==> src/rtl/cic_pkg.sv <==
// Shared definitions for the CIC decimator gain-control logic.
// Contents: data/gain widths, full-scale codes, default AGC tuning values,
// the AGC state enum and a gain clamp helper.
package cic_pkg;

  localparam int CIC_DW = 20;  // CIC output sample width (signed)
  localparam int GAIN_W = 8;   // CIC Gain port width

  localparam logic [CIC_DW-1:0] FS_POS = 20'h7FFFF;  // +full scale
  localparam logic [CIC_DW-1:0] FS_NEG = 20'h80000;  // -full scale (no positive twin)

  localparam int                WIN_LOG2_DEF     = 8;
  localparam logic [CIC_DW-1:0] HI_THR_DEF       = 20'd393216;  // 0.75 FS
  localparam logic [CIC_DW-1:0] LO_THR_DEF       = 20'd98304;   // 0.1875 FS
  localparam int                ATTACK_STEP_DEF  = 2;
  localparam int                HOLD_SAMPLES_DEF = 64;
  localparam logic [GAIN_W-1:0] GAIN_MIN_DEF     = 8'd0;
  localparam logic [GAIN_W-1:0] GAIN_MAX_DEF     = 8'd48;

  typedef enum logic [1:0] {
    ST_IDLE    = 2'd0,
    ST_MEASURE = 2'd1,
    ST_HOLD    = 2'd2,
    ST_DECIDE  = 2'd3
  } agc_state_t;

  // Limit a gain code to [lo, hi].
  function automatic logic [GAIN_W-1:0] clamp_gain(input logic [GAIN_W-1:0] g,
                                                   input logic [GAIN_W-1:0] lo,
                                                   input logic [GAIN_W-1:0] hi);
    logic [GAIN_W-1:0] r;
    r = g;
    if (g > hi) r = hi;
    else if (g < lo) r = lo;
    return r;
  endfunction

endpackage

==> src/rtl/cic_peak_det.sv <==
// Sample front end for the AGC: detects rising edges of the CIC output
// strobe, captures the sample, forms its saturated magnitude, tracks the
// window peak and flags overload samples.
// Ports:
//   i_osc_clk   clock (rising edge)
//   i_rst_n     synchronous reset, active low
//   i_d_clk     CIC output strobe level; a 0->1 transition marks a new sample
//   i_d_in      signed CIC output sample
//   i_peak_clr  clears the peak register (priority over update)
//   o_s_vld     one-cycle pulse: captured sample is valid this cycle
//   o_peak      largest magnitude seen since last clear
//   o_ovl       valid sample with magnitude >= HI_THR (combinational)
module cic_peak_det
  import cic_pkg::*;
#(
  parameter logic [CIC_DW-1:0] HI_THR = HI_THR_DEF
) (
  input  logic              i_osc_clk,
  input  logic              i_rst_n,
  input  logic              i_d_clk,
  input  logic [CIC_DW-1:0] i_d_in,
  input  logic              i_peak_clr,
  output logic              o_s_vld,
  output logic [CIC_DW-1:0] o_peak,
  output logic              o_ovl
);

  logic              r_dclk_d;
  logic              r_s_vld;
  logic [CIC_DW-1:0] r_sample;
  logic [CIC_DW-1:0] r_peak;
  logic [CIC_DW-1:0] w_mag;
  logic              w_dclk_rise;

  assign w_dclk_rise = i_d_clk & ~r_dclk_d;

  // Two's-complement negation of -FS wraps to itself, so pin it to +FS.
  always_comb begin
    w_mag = r_sample;
    if (r_sample == FS_NEG) w_mag = FS_POS;
    else if (r_sample[CIC_DW-1]) w_mag = -r_sample;
  end

  always_ff @(posedge i_osc_clk) begin
    if (!i_rst_n) begin
      r_dclk_d <= 1'b0;
      r_s_vld  <= 1'b0;
      r_sample <= '0;
      r_peak   <= '0;
    end else begin
      r_dclk_d <= i_d_clk;
      r_s_vld  <= w_dclk_rise;
      if (w_dclk_rise) r_sample <= i_d_in;
      if (i_peak_clr) r_peak <= '0;
      else if (r_s_vld && (w_mag > r_peak)) r_peak <= w_mag;
    end
  end

  assign o_s_vld = r_s_vld;
  assign o_peak  = r_peak;
  assign o_ovl   = r_s_vld && (w_mag >= HI_THR);

endmodule

==> src/rtl/cic_agc_ctrl.sv <==
// Automatic gain controller for the CIC decimator Gain (output shift) port.
// Fast attack on overload samples, slow windowed decay when the window peak
// stays quiet, hold-off after every gain step, manual bypass.
// Ports:
//   i_osc_clk      clock (rising edge)
//   i_rst_n        synchronous reset, active low
//   i_agc_en       1 = automatic, 0 = gain follows i_manual_gain
//   i_manual_gain  manual gain code (clamped to GAIN_MIN..GAIN_MAX)
//   i_d_clk        CIC output strobe level
//   i_d_in         signed CIC output sample
//   o_gain         gain code to the CIC
//   o_gain_upd     one-cycle pulse when o_gain changes
//   o_overload     one-cycle pulse per sample with |d_in| >= HI_THR
//   o_agc_state    current FSM state (debug)
module cic_agc_ctrl
  import cic_pkg::*;
#(
  parameter int                WIN_LOG2     = WIN_LOG2_DEF,
  parameter logic [CIC_DW-1:0] HI_THR       = HI_THR_DEF,
  parameter logic [CIC_DW-1:0] LO_THR       = LO_THR_DEF,
  parameter int                ATTACK_STEP  = ATTACK_STEP_DEF,
  parameter int                HOLD_SAMPLES = HOLD_SAMPLES_DEF,
  parameter logic [GAIN_W-1:0] GAIN_MIN     = GAIN_MIN_DEF,
  parameter logic [GAIN_W-1:0] GAIN_MAX     = GAIN_MAX_DEF
) (
  input  logic              i_osc_clk,
  input  logic              i_rst_n,
  input  logic              i_agc_en,
  input  logic [GAIN_W-1:0] i_manual_gain,
  input  logic              i_d_clk,
  input  logic [CIC_DW-1:0] i_d_in,
  output logic [GAIN_W-1:0] o_gain,
  output logic              o_gain_upd,
  output logic              o_overload,
  output logic [1:0]        o_agc_state
);

  localparam int                HOLD_W    = (HOLD_SAMPLES > 1) ? $clog2(HOLD_SAMPLES) : 1;
  localparam logic [HOLD_W-1:0] HOLD_LAST = HOLD_W'(HOLD_SAMPLES - 1);
  localparam logic [GAIN_W-1:0] ATK       = GAIN_W'(ATTACK_STEP);

  agc_state_t          r_state, w_state_next;
  logic [GAIN_W-1:0]   r_gain, w_gain_next;
  logic [WIN_LOG2-1:0] r_win_cnt, w_win_next;
  logic [HOLD_W-1:0]   r_hold_cnt, w_hold_next;
  logic                r_gain_upd;
  logic                r_overload;

  logic                w_s_vld;
  logic                w_ovl;
  logic [CIC_DW-1:0]   w_peak;
  logic                w_peak_clr;

  // The peak only accumulates while measuring; every other state keeps it
  // at zero so a fresh window always starts clean. DECIDE still sees the
  // full window peak because the clear lands at the end of that cycle.
  assign w_peak_clr = (r_state != ST_MEASURE);

  cic_peak_det #(
    .HI_THR(HI_THR)
  ) u_peak_det (
    .i_osc_clk (i_osc_clk),
    .i_rst_n   (i_rst_n),
    .i_d_clk   (i_d_clk),
    .i_d_in    (i_d_in),
    .i_peak_clr(w_peak_clr),
    .o_s_vld   (w_s_vld),
    .o_peak    (w_peak),
    .o_ovl     (w_ovl)
  );

  always_comb begin
    w_state_next = r_state;
    w_gain_next  = r_gain;
    w_win_next   = r_win_cnt;
    w_hold_next  = r_hold_cnt;

    case (r_state)
      ST_IDLE: begin
        w_gain_next = clamp_gain(i_manual_gain, GAIN_MIN, GAIN_MAX);
        if (i_agc_en) w_state_next = ST_MEASURE;
      end
      ST_MEASURE: begin
        if (w_s_vld) begin
          // Attack takes priority even on the last sample of a window.
          if (w_ovl) begin
            if ((r_gain - GAIN_MIN) >= ATK) w_gain_next = r_gain - ATK;
            else w_gain_next = GAIN_MIN;
            w_state_next = ST_HOLD;
          end else begin
            w_win_next = r_win_cnt + 1'b1;
            if (r_win_cnt == '1) w_state_next = ST_DECIDE;
          end
        end
      end
      ST_DECIDE: begin
        if ((w_peak < LO_THR) && (r_gain < GAIN_MAX)) begin
          w_gain_next  = r_gain + 1'b1;
          w_state_next = ST_HOLD;
        end else begin
          w_state_next = ST_MEASURE;
        end
      end
      ST_HOLD: begin
        if (w_s_vld) begin
          if (r_hold_cnt == HOLD_LAST) w_state_next = ST_MEASURE;
          else w_hold_next = r_hold_cnt + 1'b1;
        end
      end
      default: w_state_next = ST_IDLE;
    endcase

    // Disabling freezes the gain for one cycle; IDLE then loads the manual code.
    if (!i_agc_en && (r_state != ST_IDLE)) begin
      w_state_next = ST_IDLE;
      w_gain_next  = r_gain;
    end

    if (w_state_next != ST_MEASURE) w_win_next = '0;
    if (w_state_next != ST_HOLD) w_hold_next = '0;
  end

  always_ff @(posedge i_osc_clk) begin
    if (!i_rst_n) begin
      r_state    <= ST_IDLE;
      r_gain     <= GAIN_MIN;
      r_win_cnt  <= '0;
      r_hold_cnt <= '0;
      r_gain_upd <= 1'b0;
      r_overload <= 1'b0;
    end else begin
      r_state    <= w_state_next;
      r_gain     <= w_gain_next;
      r_win_cnt  <= w_win_next;
      r_hold_cnt <= w_hold_next;
      r_gain_upd <= (w_gain_next != r_gain);
      r_overload <= w_ovl;
    end
  end

  assign o_gain      = r_gain;
  assign o_gain_upd  = r_gain_upd;
  assign o_overload  = r_overload;
  assign o_agc_state = r_state;

endmodule

==> config.mk <==
export PLATFORM = asap7
export DESIGN_NAME = cic_agc_ctrl
export DESIGN_NICKNAME = d
export VERILOG_FILES = /design/src/rtl/cic_pkg.sv /design/src/rtl/cic_peak_det.sv /design/src/rtl/cic_agc_ctrl.sv
export SDC_FILE = /design/constraint.sdc
export NUM_CORES = 1
export LEC_CHECK = 0
export ABC_AREA = 1
export BUFFER_PORTS_ARGS = -buffer_cell BUFx2_ASAP7_75t_R
export CAP_MARGIN = 15
export CELL_PAD_IN_SITES_DETAIL_PLACEMENT = 0
export CELL_PAD_IN_SITES_GLOBAL_PLACEMENT = 1
export CORE_MARGIN = 2.5
export CORE_UTILIZATION = 43
export CORNER = WC
export DETAILED_ROUTE_END_ITERATION = 10
export PLACE_DENSITY = 0.86
export SYNTH_ARGS = -nofsm -noshare
export SYNTH_HDL_FRONTEND = slang
export SYNTH_SLANG_ARGS = --single-unit
==> constraint.sdc <==
# times in ps, capacitances in fF
create_clock -name i_osc_clk -period 691 [get_ports i_osc_clk]
set_clock_uncertainty 10 [all_clocks]
set_input_delay 34.55 -clock i_osc_clk [delete_from_list [all_inputs] [get_ports i_osc_clk]]
set_output_delay 34.55 -clock i_osc_clk [all_outputs]
set_load 1 [all_outputs]
==> impl_metrics.yaml, run 1 <==
sta:
  period_share_pct: 99.61
  setup_viol: 0
  final_hold_viol_count: 0
  rsz0062_at_grt: "yes"
  max_freq_mhz: 1453
  worst_pin_slew_ps: 212.0
  slew_violations: 0
  timing.final.crit_period_ps: 688.3
  fin_setup_tns_ps: 0
  relSlewSlack_pct: 33.75
logic_synthesis:
  yosys.area_share.simple_pct: 38.94
  yosysUniqueCellTypes: 36
  ys_seq_area_share_pct: 23.57
  synth_nets: 759
  synth_comb_area_leader: "simple AND/OR/NAND/NOR gates"
  syn_area_um2: 82.89
  netlist_instances: 727
  ys_seq_elements: 67
  synth_ff_type: "DFFHQNx1"
  synth.largest_area_cell: "DFFHQNx1"
  synth.area.top_cells: "DFFHQNx1 24%, NAND2x1 11%, OAI21x1 9.7%"
  async_flop_share_pct: 0
  synth_top_cells_by_count: "103 x NAND2x1, 101 x INVx1, 73 x NOR2x1"
  yosysWarnings: 1
  synth_compound_area_share_pct: 22.64
  synthAdderAreaFrac_pct: 0.4749
  synth_xor_area_share_pct: 3.096
  synth_top_area_share_pct: 23.57
  syn_avg_cell_area_um2: 0.1140
  yosysMostFrequentCell: "NAND2x1"
pwr:
  p_int_mw: 0.1752
  p_comb_share_pct: 38.7
  pwr-share-seq_pct: 35.8
  p_leak_nw: 1087
  totalPowerFinal_mw: 0.2730
  pwr-share-clk_pct: 25.5
  powerDensity_nw_per_um2: 2882
  swShare_pct: 35.44
  peakVddDrop_mv: 1.166
  switching_power_mw: 0.09676
final_layout:
  fin_cells: 948
  multi_input_area_um2: 54.00
  final-seq-area_um2: 19.54
  layout-drive-gt1-share_pct: 36.32
  fin_nets: 875
  layout-area-overhead-vs-synth_pct: 14.32
  final_core_util_pct: 50.77
  final_cell_area_um2: 94.76
  fillCellCount: 966
  antenna_cells: 0
die:
  design.die.area_um2: 356.6
  start_util_pct: 44.41
  die_h_um: 18.88
  rows: 50
  ioPinCount: 44
  die_width_um: 18.88
  core_um2: 186.6
run_status:
  run_status: "completed"
clock_network:
  clockRootBuffer: "BUFx4"
  cts_tree: "done"
  clk_pin_slew_ps: 36
  ctsLongestPathBuffers: 2
  cts_max_level: 3
  clock_latency_ps: 94
  clock-sinks: 67
  cts_buffers: 9
placed_design:
  dp.final_hpwl_um: 1228
  dpl_cell_area_um2: 88.47
  io_buffers: 43
  globalplace.congestion: 0.5506
  dp_cells: 875
routing:
  post-route-drc-count: 0
  via_count: 5932
  final_antenna_net_count: 0
  drtIter0Drc: 104
  first_pass_iters: 4
  wirelength_um: 1557
  drt-wirelength-per-cell_um: 1.642
  routed_via_density: 6.257
global_routing:
  track_usage_pct: 5.280
  grt_max_degree: 29
  grt_overflow_total: 0
  grt_pass1_wl_um: 2537
  grt_pass1_vias: 5293
min_path:
  holdCritPathClass: "input pin to flop"
flow_run:
  drv_cap: 0
worst_setup_path:
  cp-end-kind: "flop"
  path_class: "flop to flop"
  path_max_fanout: 20
  worstPathArrival_ps: 749
  worstPathRequired_ps: 752
  start_kind: "flop"
==> final timing paths <==
path,from,end,slack [ps],cells past startpoint
max,u_peak_det.r_sample[5]$_SDFFE_PN0P_,u_peak_det.o_peak[4]$_SDFFE_PP0P_,3,18
max reg2reg,u_peak_det.r_sample[5]$_SDFFE_PN0P_,u_peak_det.o_peak[4]$_SDFFE_PP0P_,3,18
min reg2reg,r_hold_cnt[5]$_SDFFE_PP0P_,r_hold_cnt[4]$_SDFFE_PP0P_,85,2
min,i_d_in[19],u_peak_det.r_sample[19]$_SDFFE_PN0P_,9,3
==> power groups by stage <==
stage                     sequential, mW  combinational (mW)  clock [mW]
after CTS                         0.0978               0.104      0.0706
after floorplan                    0.101              0.0886           0
after global placement             0.101              0.0996           0
final                             0.0977               0.106      0.0697
after global routing              0.0979               0.111      0.0737
after detailed placement           0.102               0.100           0
==> registers in the layout, indices dropped and copies added, names as in the netlist <==
name,flops
o_overload,1
o_agc_state,2
u_peak_det.o_s_vld,1
u_peak_det.r_sample,20
u_peak_det.r_dclk_d,1
r_hold_cnt,6
o_gain,8
u_peak_det.o_peak,19
r_win_cnt,8
o_gain_upd,1
==> metal layers <==
metal / part of all wire, % / track usage (%) / routed length [um]
M2: 44 / 12.80 / 691
M6: 0 / 0 / 0
M7: 0 / 0 / 0
M4: 7.8 / 1.957 / 121
M5: 2.3 / 1.243 / 36
M3: 45 / 9.664 / 707
==> worst max-delay path, stage by stage, from the launching register on <==
cell,delay [ps]
DFFHQNx1,104
NAND2x1,29
NOR2x1,33
BUFx2,47
AOI21x1,45
NOR2x1,43
NAND2x1,26
NAND2x1,17
OAI21x1,20
NAND2x1,17
NAND2x1,26
NOR2x1,29
NAND2x1,34
NOR2x1,27
AOI21x1,23
OAI21x1,32
BUFx6f,46
AND2x2,38
NOR2x1,16
==> cell type report <==
cell class | count | share of cell area (%)
flip-flops and latches | 67 | 20.62
well taps | 100 | 3.077
clock inverters | 4 | 0.3693
repair buffers | 157 | 12.51
clock buffers | 12 | 1.616
multi-input cells | 505 | 56.99
inverters | 103 | 4.816
==> timing repair <==
action	in CTS	in global routing
endpoints found under the setup margin	19	23
pin swaps	1	5
hold buffers	29	13
cloned	0	0
gates resized for setup	1	4
hold endpoints to repair	23	13
setup buffers	9	6
==> cell families (layout without fill, tap and decap cells) <==
kind of cell	after synthesis	in the layout
flip-flops	67	67
AND/OR/NAND/NOR	323	323
AO/OA/AOI/OAI	163	163
XOR/XNOR	16	16
adder cells (fa/ha/maj)	3	3
buffers and inverters	155	276
==> cells in the final DEF (no fill, tap or decap), types with 2 or more instances in the layout <==
cell and n:
XOR2x2 13, OR3x1 5, NAND3x1 21, MAJx2 3
XNOR2x2 3, BUFx4 9, AND4x1 2, INVx5 2
DFFHQNx1 67, NAND3x2 2, NAND2x1 103, BUFx3 8
AND2x2 47, NOR2x2 10, OA211x2 21, NOR3x1 9
BUFx10 3, OA21x2 11, BUFx2 145, INVx2 4
AOI211x1 3, OAI21x1 69, BUFx6f 4, AOI22x1 3
AOI21x1 35, NOR2x1 73, NAND2x2 9, INVx1 99
AND3x1 29, OR2x2 9, OR4x1 2, INVx3 2
AO21x1 19
==> per-stage QoR <==
stage / hold slack (ps) / worst slack, ps
after floorplan: 28.46 / 12.20
after global placement: 63.10 / -0.7057
after detailed placement: 63.21 / -5.762
after CTS: 0.05353 / 0.09437
after global routing: 0.2282 / -29.35
final: 8.555 / 2.708
(Power assumes the default switching activity.)
==> run 2, diff against run 1 <==
Settings changed: ABC_AREA 1 to not set, CORE_UTILIZATION 43 to 44, PLACE_DENSITY 0.86 to 0.87, SETUP_SLACK_MARGIN set to 40.0, SLEW_MARGIN set to 30.
==> run 2 against run 1 <==
Effect of this change: design area down 7.6%; largest power group is now registers; sequential power about the same; cell count down 14%; largest cell class unchanged; critical endpoint is now u_peak_det.o_peak[1]$_SDFFE_PP0P_; non-clock buffer count down 18.
==> impl_metrics.yaml, run 2 <==
logic_synthesis:
  synth_ff_type: "DFFHQNx1"
  syn_area_um2: 78.51
  ys_seq_elements: 67
  synth.largest_area_cell: "DFFHQNx1"
  yosysWarnings: 1
  netlist_instances: 648
  synth_top_area_share_pct: 24.88
  async_flop_share_pct: 0
  synth_top_cells_by_count: "67 x DFFHQNx1, 55 x NAND2x1, 52 x BUFx2"
  syn_avg_cell_area_um2: 0.1212
  synth_nets: 680
  ys_seq_area_share_pct: 24.88
  synth.area.top_cells: "DFFHQNx1 25%, NAND2x1 6.1%, OA211x2 6.1%"
  yosysUniqueCellTypes: 45
  yosysMostFrequentCell: "DFFHQNx1"
sta:
  worst_pin_slew_ps: 179.0
  relSlewSlack_pct: 44.06
  timing.final.crit_period_ps: 679.7
  rsz0062_at_grt: "yes"
  period_share_pct: 98.37
  slew_violations: 0
  setup_viol: 0
  final_hold_viol_count: 0
  max_freq_mhz: 1471
worst_setup_path:
  r2r_start: "u_peak_det.r_sample[4]$_SDFFE_PN0P_"
  r2r_end: "u_peak_det.o_peak[1]$_SDFFE_PP0P_"
  cp-end-kind: "flop"
  path_class: "flop to flop"
  path_max_fanout: 14
  worstPathRequired_ps: 752
  worstPathArrival_ps: 741
  reg2regPathDepth: 11
  start_kind: "flop"
  reg2reg_setup_slack_ps: 11
pwr:
  powerDensity_nw_per_um2: 2987
  p_leak_nw: 1064
  switching_power_mw: 0.07898
  peakVddDrop_mv: 0.9083
  swShare_pct: 30.20
  p_int_mw: 0.1815
  p_comb_share_pct: 36.1
  totalPowerFinal_mw: 0.2616
  pwr-share-seq_pct: 37.4
  pwr-share-clk_pct: 26.6
placed_design:
  dpl_cell_area_um2: 81.40
  io_buffers: 43
  globalplace.congestion: 0.5846
  dp.final_hpwl_um: 1253
die:
  rows: 48
  core_um2: 172.2
  design.die.area_um2: 337.0
  die_h_um: 18.36
  die_width_um: 18.36
  start_util_pct: 45.60
  ioPinCount: 44
routing:
  drt-wirelength-per-cell_um: 2.074
  drtIter0Drc: 181
  wirelength_m2_um: 633
  routed_via_density: 7.531
  m4_length_um: 168
  via_count: 6168
  post-route-drc-count: 0
  final_antenna_net_count: 0
  wirelength_um: 1699
  wl_m3_um: 828
  first_pass_iters: 4
min_path:
  holdCritPathClass: "input pin to flop"
  hp-start: "i_d_in[2]"
  holdPathEnd: "u_peak_det.r_sample[2]$_SDFFE_PN0P_"
  hold_depth: 3
final_layout:
  layout-drive-gt1-share_pct: 45.50
  regMostFlops: "u_peak_det.r_sample"
  final_cell_area_um2: 87.55
  fillCellCount: 858
  largest_reg_flops: 20
  antenna_cells: 0
  fin_nets: 752
  layout-area-overhead-vs-synth_pct: 11.51
  mostFrequentLayoutCell: "BUFx2"
  final_cell_mix: "117 x BUFx2, 66 x DFFHQNx1, 55 x NAND2x1"
global_routing:
  grt_pass1_wl_um: 2679
  grt_max_degree: 41
  track_usage_pct: 5.873
  grt_pass1_vias: 5715
  grt_overflow_total: 0
clock_network:
  cts_max_level: 3
  clockRootBuffer: "BUFx4"
  ctsLongestPathBuffers: 2
  clock_latency_ps: 92
  cts_buffers: 9
  cts_tree: "done"
  clock-sinks: 67
  clk_pin_slew_ps: 33
run_status:
  run_status: "completed"
flow_run:
  drv_cap: 0
-- run 2: cell type report --
type,count,area (um2),area share [%]
Sequential cell,67,19.55,22.33
Tap cell,96,2.799,3.197
Multi-Input combinational cell,454,50.26,57.40
Clock buffer,14,1.808,2.065
Inverter,49,2.143,2.448
Timing Repair Buffer,139,10.99,12.56
-- run 2: how the worst max path moves through the flow --
stage / from / endpoint / slack (ps)
2_1_floorplan: u_peak_det.r_sample[10]$_SDFFE_PN0P_ / u_peak_det.o_peak[13]$_SDFFE_PP0P_ / 0.9
3_3_place_gp: u_peak_det.r_sample[0]$_SDFFE_PN0P_ / u_peak_det.o_peak[1]$_SDFFE_PP0P_ / 8
3_5_place_dp: u_peak_det.r_sample[0]$_SDFFE_PN0P_ / u_peak_det.o_peak[0]$_SDFFE_PP0P_ / -0.7
4_1_cts: u_peak_det.r_sample[4]$_SDFFE_PN0P_ / u_peak_det.o_peak[2]$_SDFFE_PP0P_ / 17
5_1_grt: u_peak_det.r_sample[4]$_SDFFE_PN0P_ / u_peak_det.o_peak[2]$_SDFFE_PP0P_ / -4
6_report: u_peak_det.r_sample[4]$_SDFFE_PN0P_ / u_peak_det.o_peak[1]$_SDFFE_PP0P_ / 11
-- run 2: power groups by stage --
stage | clock network [mW] | logic [mW] | registers [mW]
final | 0.0695 | 0.0943 | 0.0977
after global routing | 0.0730 | 0.0981 | 0.0979
after CTS | 0.0704 | 0.0910 | 0.0976
after detailed placement | 0 | 0.0850 | 0.101
after global placement | 0 | 0.0839 | 0.101
after floorplan | 0 | 0.0768 | 0.101
-- run 2: cell families after synthesis --
logic type | count (synthesis) | share of synthesized area, %
buffers and inverters | 128 | 11.57
XOR/XNOR | 35 | 7.149
adder cells (fa/ha/maj) | 4 | 0.6685
AO/OA/AOI/OAI | 164 | 25.11
AND/OR/NAND/NOR | 250 | 30.62
flip-flops | 67 | 24.88
-- run 2: critical path, cell delays in order, from the launching register on --
cell and delay (ps):
DFFHQNx1 87, AND5x2 66, BUFx3 37, AO21x1 39
XOR2x2 66, XNOR2x2 59, AO221x1 52, AND4x1 30
AO32x1 45, AO211x2 53, NAND2x2 54, OA211x2 58
-- run 2: what timing repair did --
| item | CTS | global route |
|---|---|---|
| setup buffers | 12 | 2 |
| cloned | 3 | 0 |
| hold endpoints to repair | 24 | 8 |
| gates resized for setup | 17 | 3 |
| endpoints found under the setup margin | 19 | 19 |
| pin swaps | 2 | 8 |
| hold buffers | 23 | 8 |
-- run 2: through the flow --
| stage | hold slack, ps | TNS (ps) | std cells | util [%] | worst slack (ps) |
|---|---|---|---|---|---|
| floorplan | 29.54 | 0 | 648 | - | 0.8520 |
| global placement | 61.42 | 0 | 755 | 47.27 | 8.321 |
| detailed placement | 61.34 | -0.8442 | 755 | 47.28 | -0.7179 |
| CTS | 1.748 | 0 | 807 | 50.20 | 16.62 |
| global route | 0.1609 | -27.41 | 819 | 50.86 | -3.630 |
| finish | 5.140 | 0 | 819 | 50.86 | 11.27 |
-- run 2: layer usage --
metal,part of all wire [%],vias to the layer above,GRT usage (%)
M6,0,0,0
M2,37,3310,12.42
M4,9.9,59,2.112
M7,0,-,0
M1,-,2431,-
M3,49,368,11.73
M5,4.1,0,2.251
==> run 3, diff against run 2 <==
Settings changed: CORE_UTILIZATION 44 to 38, HOLD_SLACK_MARGIN set to 12.0, PLACE_DENSITY 0.87 to 0.78.
==> run 3 against run 2 <==
Effect of this change: count of clock-buffer cells in the layout grew 1; global-route usage shrank 0.52 points; critical path depth grew 1; wire length shrank 0.41%; design area grew 2.0%; first-iteration DRC count shrank 3.9%; sequential cell count is the same; highest routed layer unchanged; combinational power is essentially flat; sequential share of layout area shrank 0.45 points; maximum frequency is essentially flat; critical path type unchanged; sequential power is essentially flat.
==> impl_metrics.yaml, run 3 (synthesis gave the netlist of run 2 again) <==
global_routing:
  grt_pass1_wl_um: 2663
  grt_max_degree: 41
  grt_overflow_total: 0
  track_usage_pct: 5.351
  grt_pass1_vias: 5623
clock_network:
  clock_latency_ps: 95
  clk_pin_slew_ps: 34
  clockRootBuffer: "BUFx4"
  clock-sinks: 67
  ctsLongestPathBuffers: 2
  cts_buffers: 9
  cts_tree: "done"
  cts_max_level: 3
sta:
  slew_violations: 0
  final_hold_viol_count: 0
  setup_viol: 0
  period_share_pct: 98.33
  layout_setup_ws_ps: 11.51
  worst_pin_slew_ps: 176.9
  max_freq_mhz: 1472
  relSlewSlack_pct: 44.73
  timing.final.crit_period_ps: 679.5
  rsz0062_at_grt: "yes"
routing:
  first_pass_iters: 4
  via_count: 6127
  drtIter0Drc: 174
  post-route-drc-count: 0
  routed_via_density: 7.294
  drt-wirelength-per-cell_um: 2.014
  final_antenna_net_count: 0
  wirelength_um: 1692
worst_setup_path:
  path_cells: "AND5x2 -> BUFx6f -> AO21x1 -> XOR2x2 -> OA211x2 -> AO221x1 -> OA21x2 -> AO221x1 -> AO211x2 -> BUFx6f -> AO21x1 -> OA211x2"
  cpPeakStageDelay_ps: 88
  path_class: "flop to flop"
  critPathTopFamily: "compound AO/OA/AOI/OAI gates"
  cp-end-kind: "flop"
  path_buf_inv: 2
  worstPathRequired_ps: 769
  worstPathArrival_ps: 757
  crit_path_top_delay_cell: "DFFHQNx1"
  path_max_fanout: 7
  start_kind: "flop"
final_layout:
  mostFrequentLayoutCell: "BUFx2"
  regMostFlops: "u_peak_det.r_sample"
  layout-area-overhead-vs-synth_pct: 13.80
  largest_reg_flops: 20
  antenna_cells: 0
  fin_nets: 763
  final_cell_mix: "126 x BUFx2, 66 x DFFHQNx1, 54 x NAND2x1"
  layout-drive-gt1-share_pct: 47.01
flow_run:
  drv_cap: 0
placed_design:
  io_buffers: 43
  preCtsSetupSlack_ps: -0.5627
  globalplace.congestion: 0.5575
  dp.final_hpwl_um: 1240
die:
  design.die.area_um2: 375.4
  die_width_um: 19.37
  rows: 52
  core_um2: 200.9
  ioPinCount: 44
  start_util_pct: 39.08
  die_h_um: 19.37
pwr:
  p_leak_nw: 1091
  powerDensity_nw_per_um2: 3055
  peakVddDrop_mv: 1.163
  totalPowerFinal_mw: 0.2729
min_path:
  holdCritPathClass: "input pin to flop"
run_status:
  run_status: "completed"
## run 3: changes by cell type in the layout (fill, tap and decap cells not counted), sizes merged
cell   before  now
NAND2      58   59
BUF       153  164
INV        49   50
## run 3: worst min-delay path, delay by kind of cell
kind,cells,cell delay [ps]
buffers and inverters,3,80
and+or+nand+nor,1,28
## run 3: worst paths after layout
path,startpoint,endpoint,slack (ps),depth (start not counted)
worst max-delay path,u_peak_det.r_sample[0]$_SDFFE_PN0P_,u_peak_det.o_peak[14]$_SDFFE_PP0P_,12,12
worst min-delay path,i_d_clk,u_peak_det.r_dclk_d$_SDFF_PN0_,16,4
worst max register to register,u_peak_det.r_sample[0]$_SDFFE_PN0P_,u_peak_det.o_peak[14]$_SDFFE_PP0P_,12,12
worst min register to register,r_win_cnt[4]$_SDFFE_PP0P_,r_win_cnt[4]$_SDFFE_PP0P_,92,2
## run 3: repair_timing
action / in CTS / in global routing
pin swaps: 10 / 12
cloned: 3 / 1
resized for setup: 13 / 12
setup buffers: 7 / 7
setup endpoints to repair: 24 / 24
hold buffers: 45 / 0
endpoints found under the hold margin: 25 / 0
## run 3: cell type report
class                   count  area (um2)
multi-input cells         455       50.49
inverters                  49       2.158
clock buffers              15       2.158
clock inverters             1     0.07290
flip-flops and latches     67       19.55
fillers                   957       111.6
repair buffers            149       11.88
well taps                 104       3.033
## run 3: metal layers
| metal | vias up | wire (um) | track usage (%) |
|---|---|---|---|
| M1 | 2456 | - | - |
| M2 | 3307 | 674 | 12.09 |
| M3 | 334 | 821 | 10.67 |
| M4 | 30 | 163 | 1.983 |
| M5 | 0 | 33 | 1.206 |
| M6 | 0 | 0 | 0 |
| M7 | - | 0 | 0 |
## run 3: power breakdown
group	total [mW]	leakage (nW)	switching [mW]	internal, mW
Sequential	0.0978	178	0.00333	0.0943
Clock	0.0806	41.4	0.0332	0.0474
Combinational	0.0945	871	0.0447	0.0489
Total	0.273	1090	0.0812	0.191
## run 3: metrics by stage
stage	TNS (ps)	cells	instance area (um2)	hold WS, ps	util [%]
2_1_floorplan	0	648	78.73	29.54	-
3_3_place_gp	0	759	81.40	61.69	40.52
3_5_place_dp	-0.5627	759	81.41	61.83	40.52
4_1_cts	0	830	88.14	12.20	43.87
5_1_grt	-13.87	840	89.35	12.85	44.47
6_report	0	840	89.35	16.23	44.47
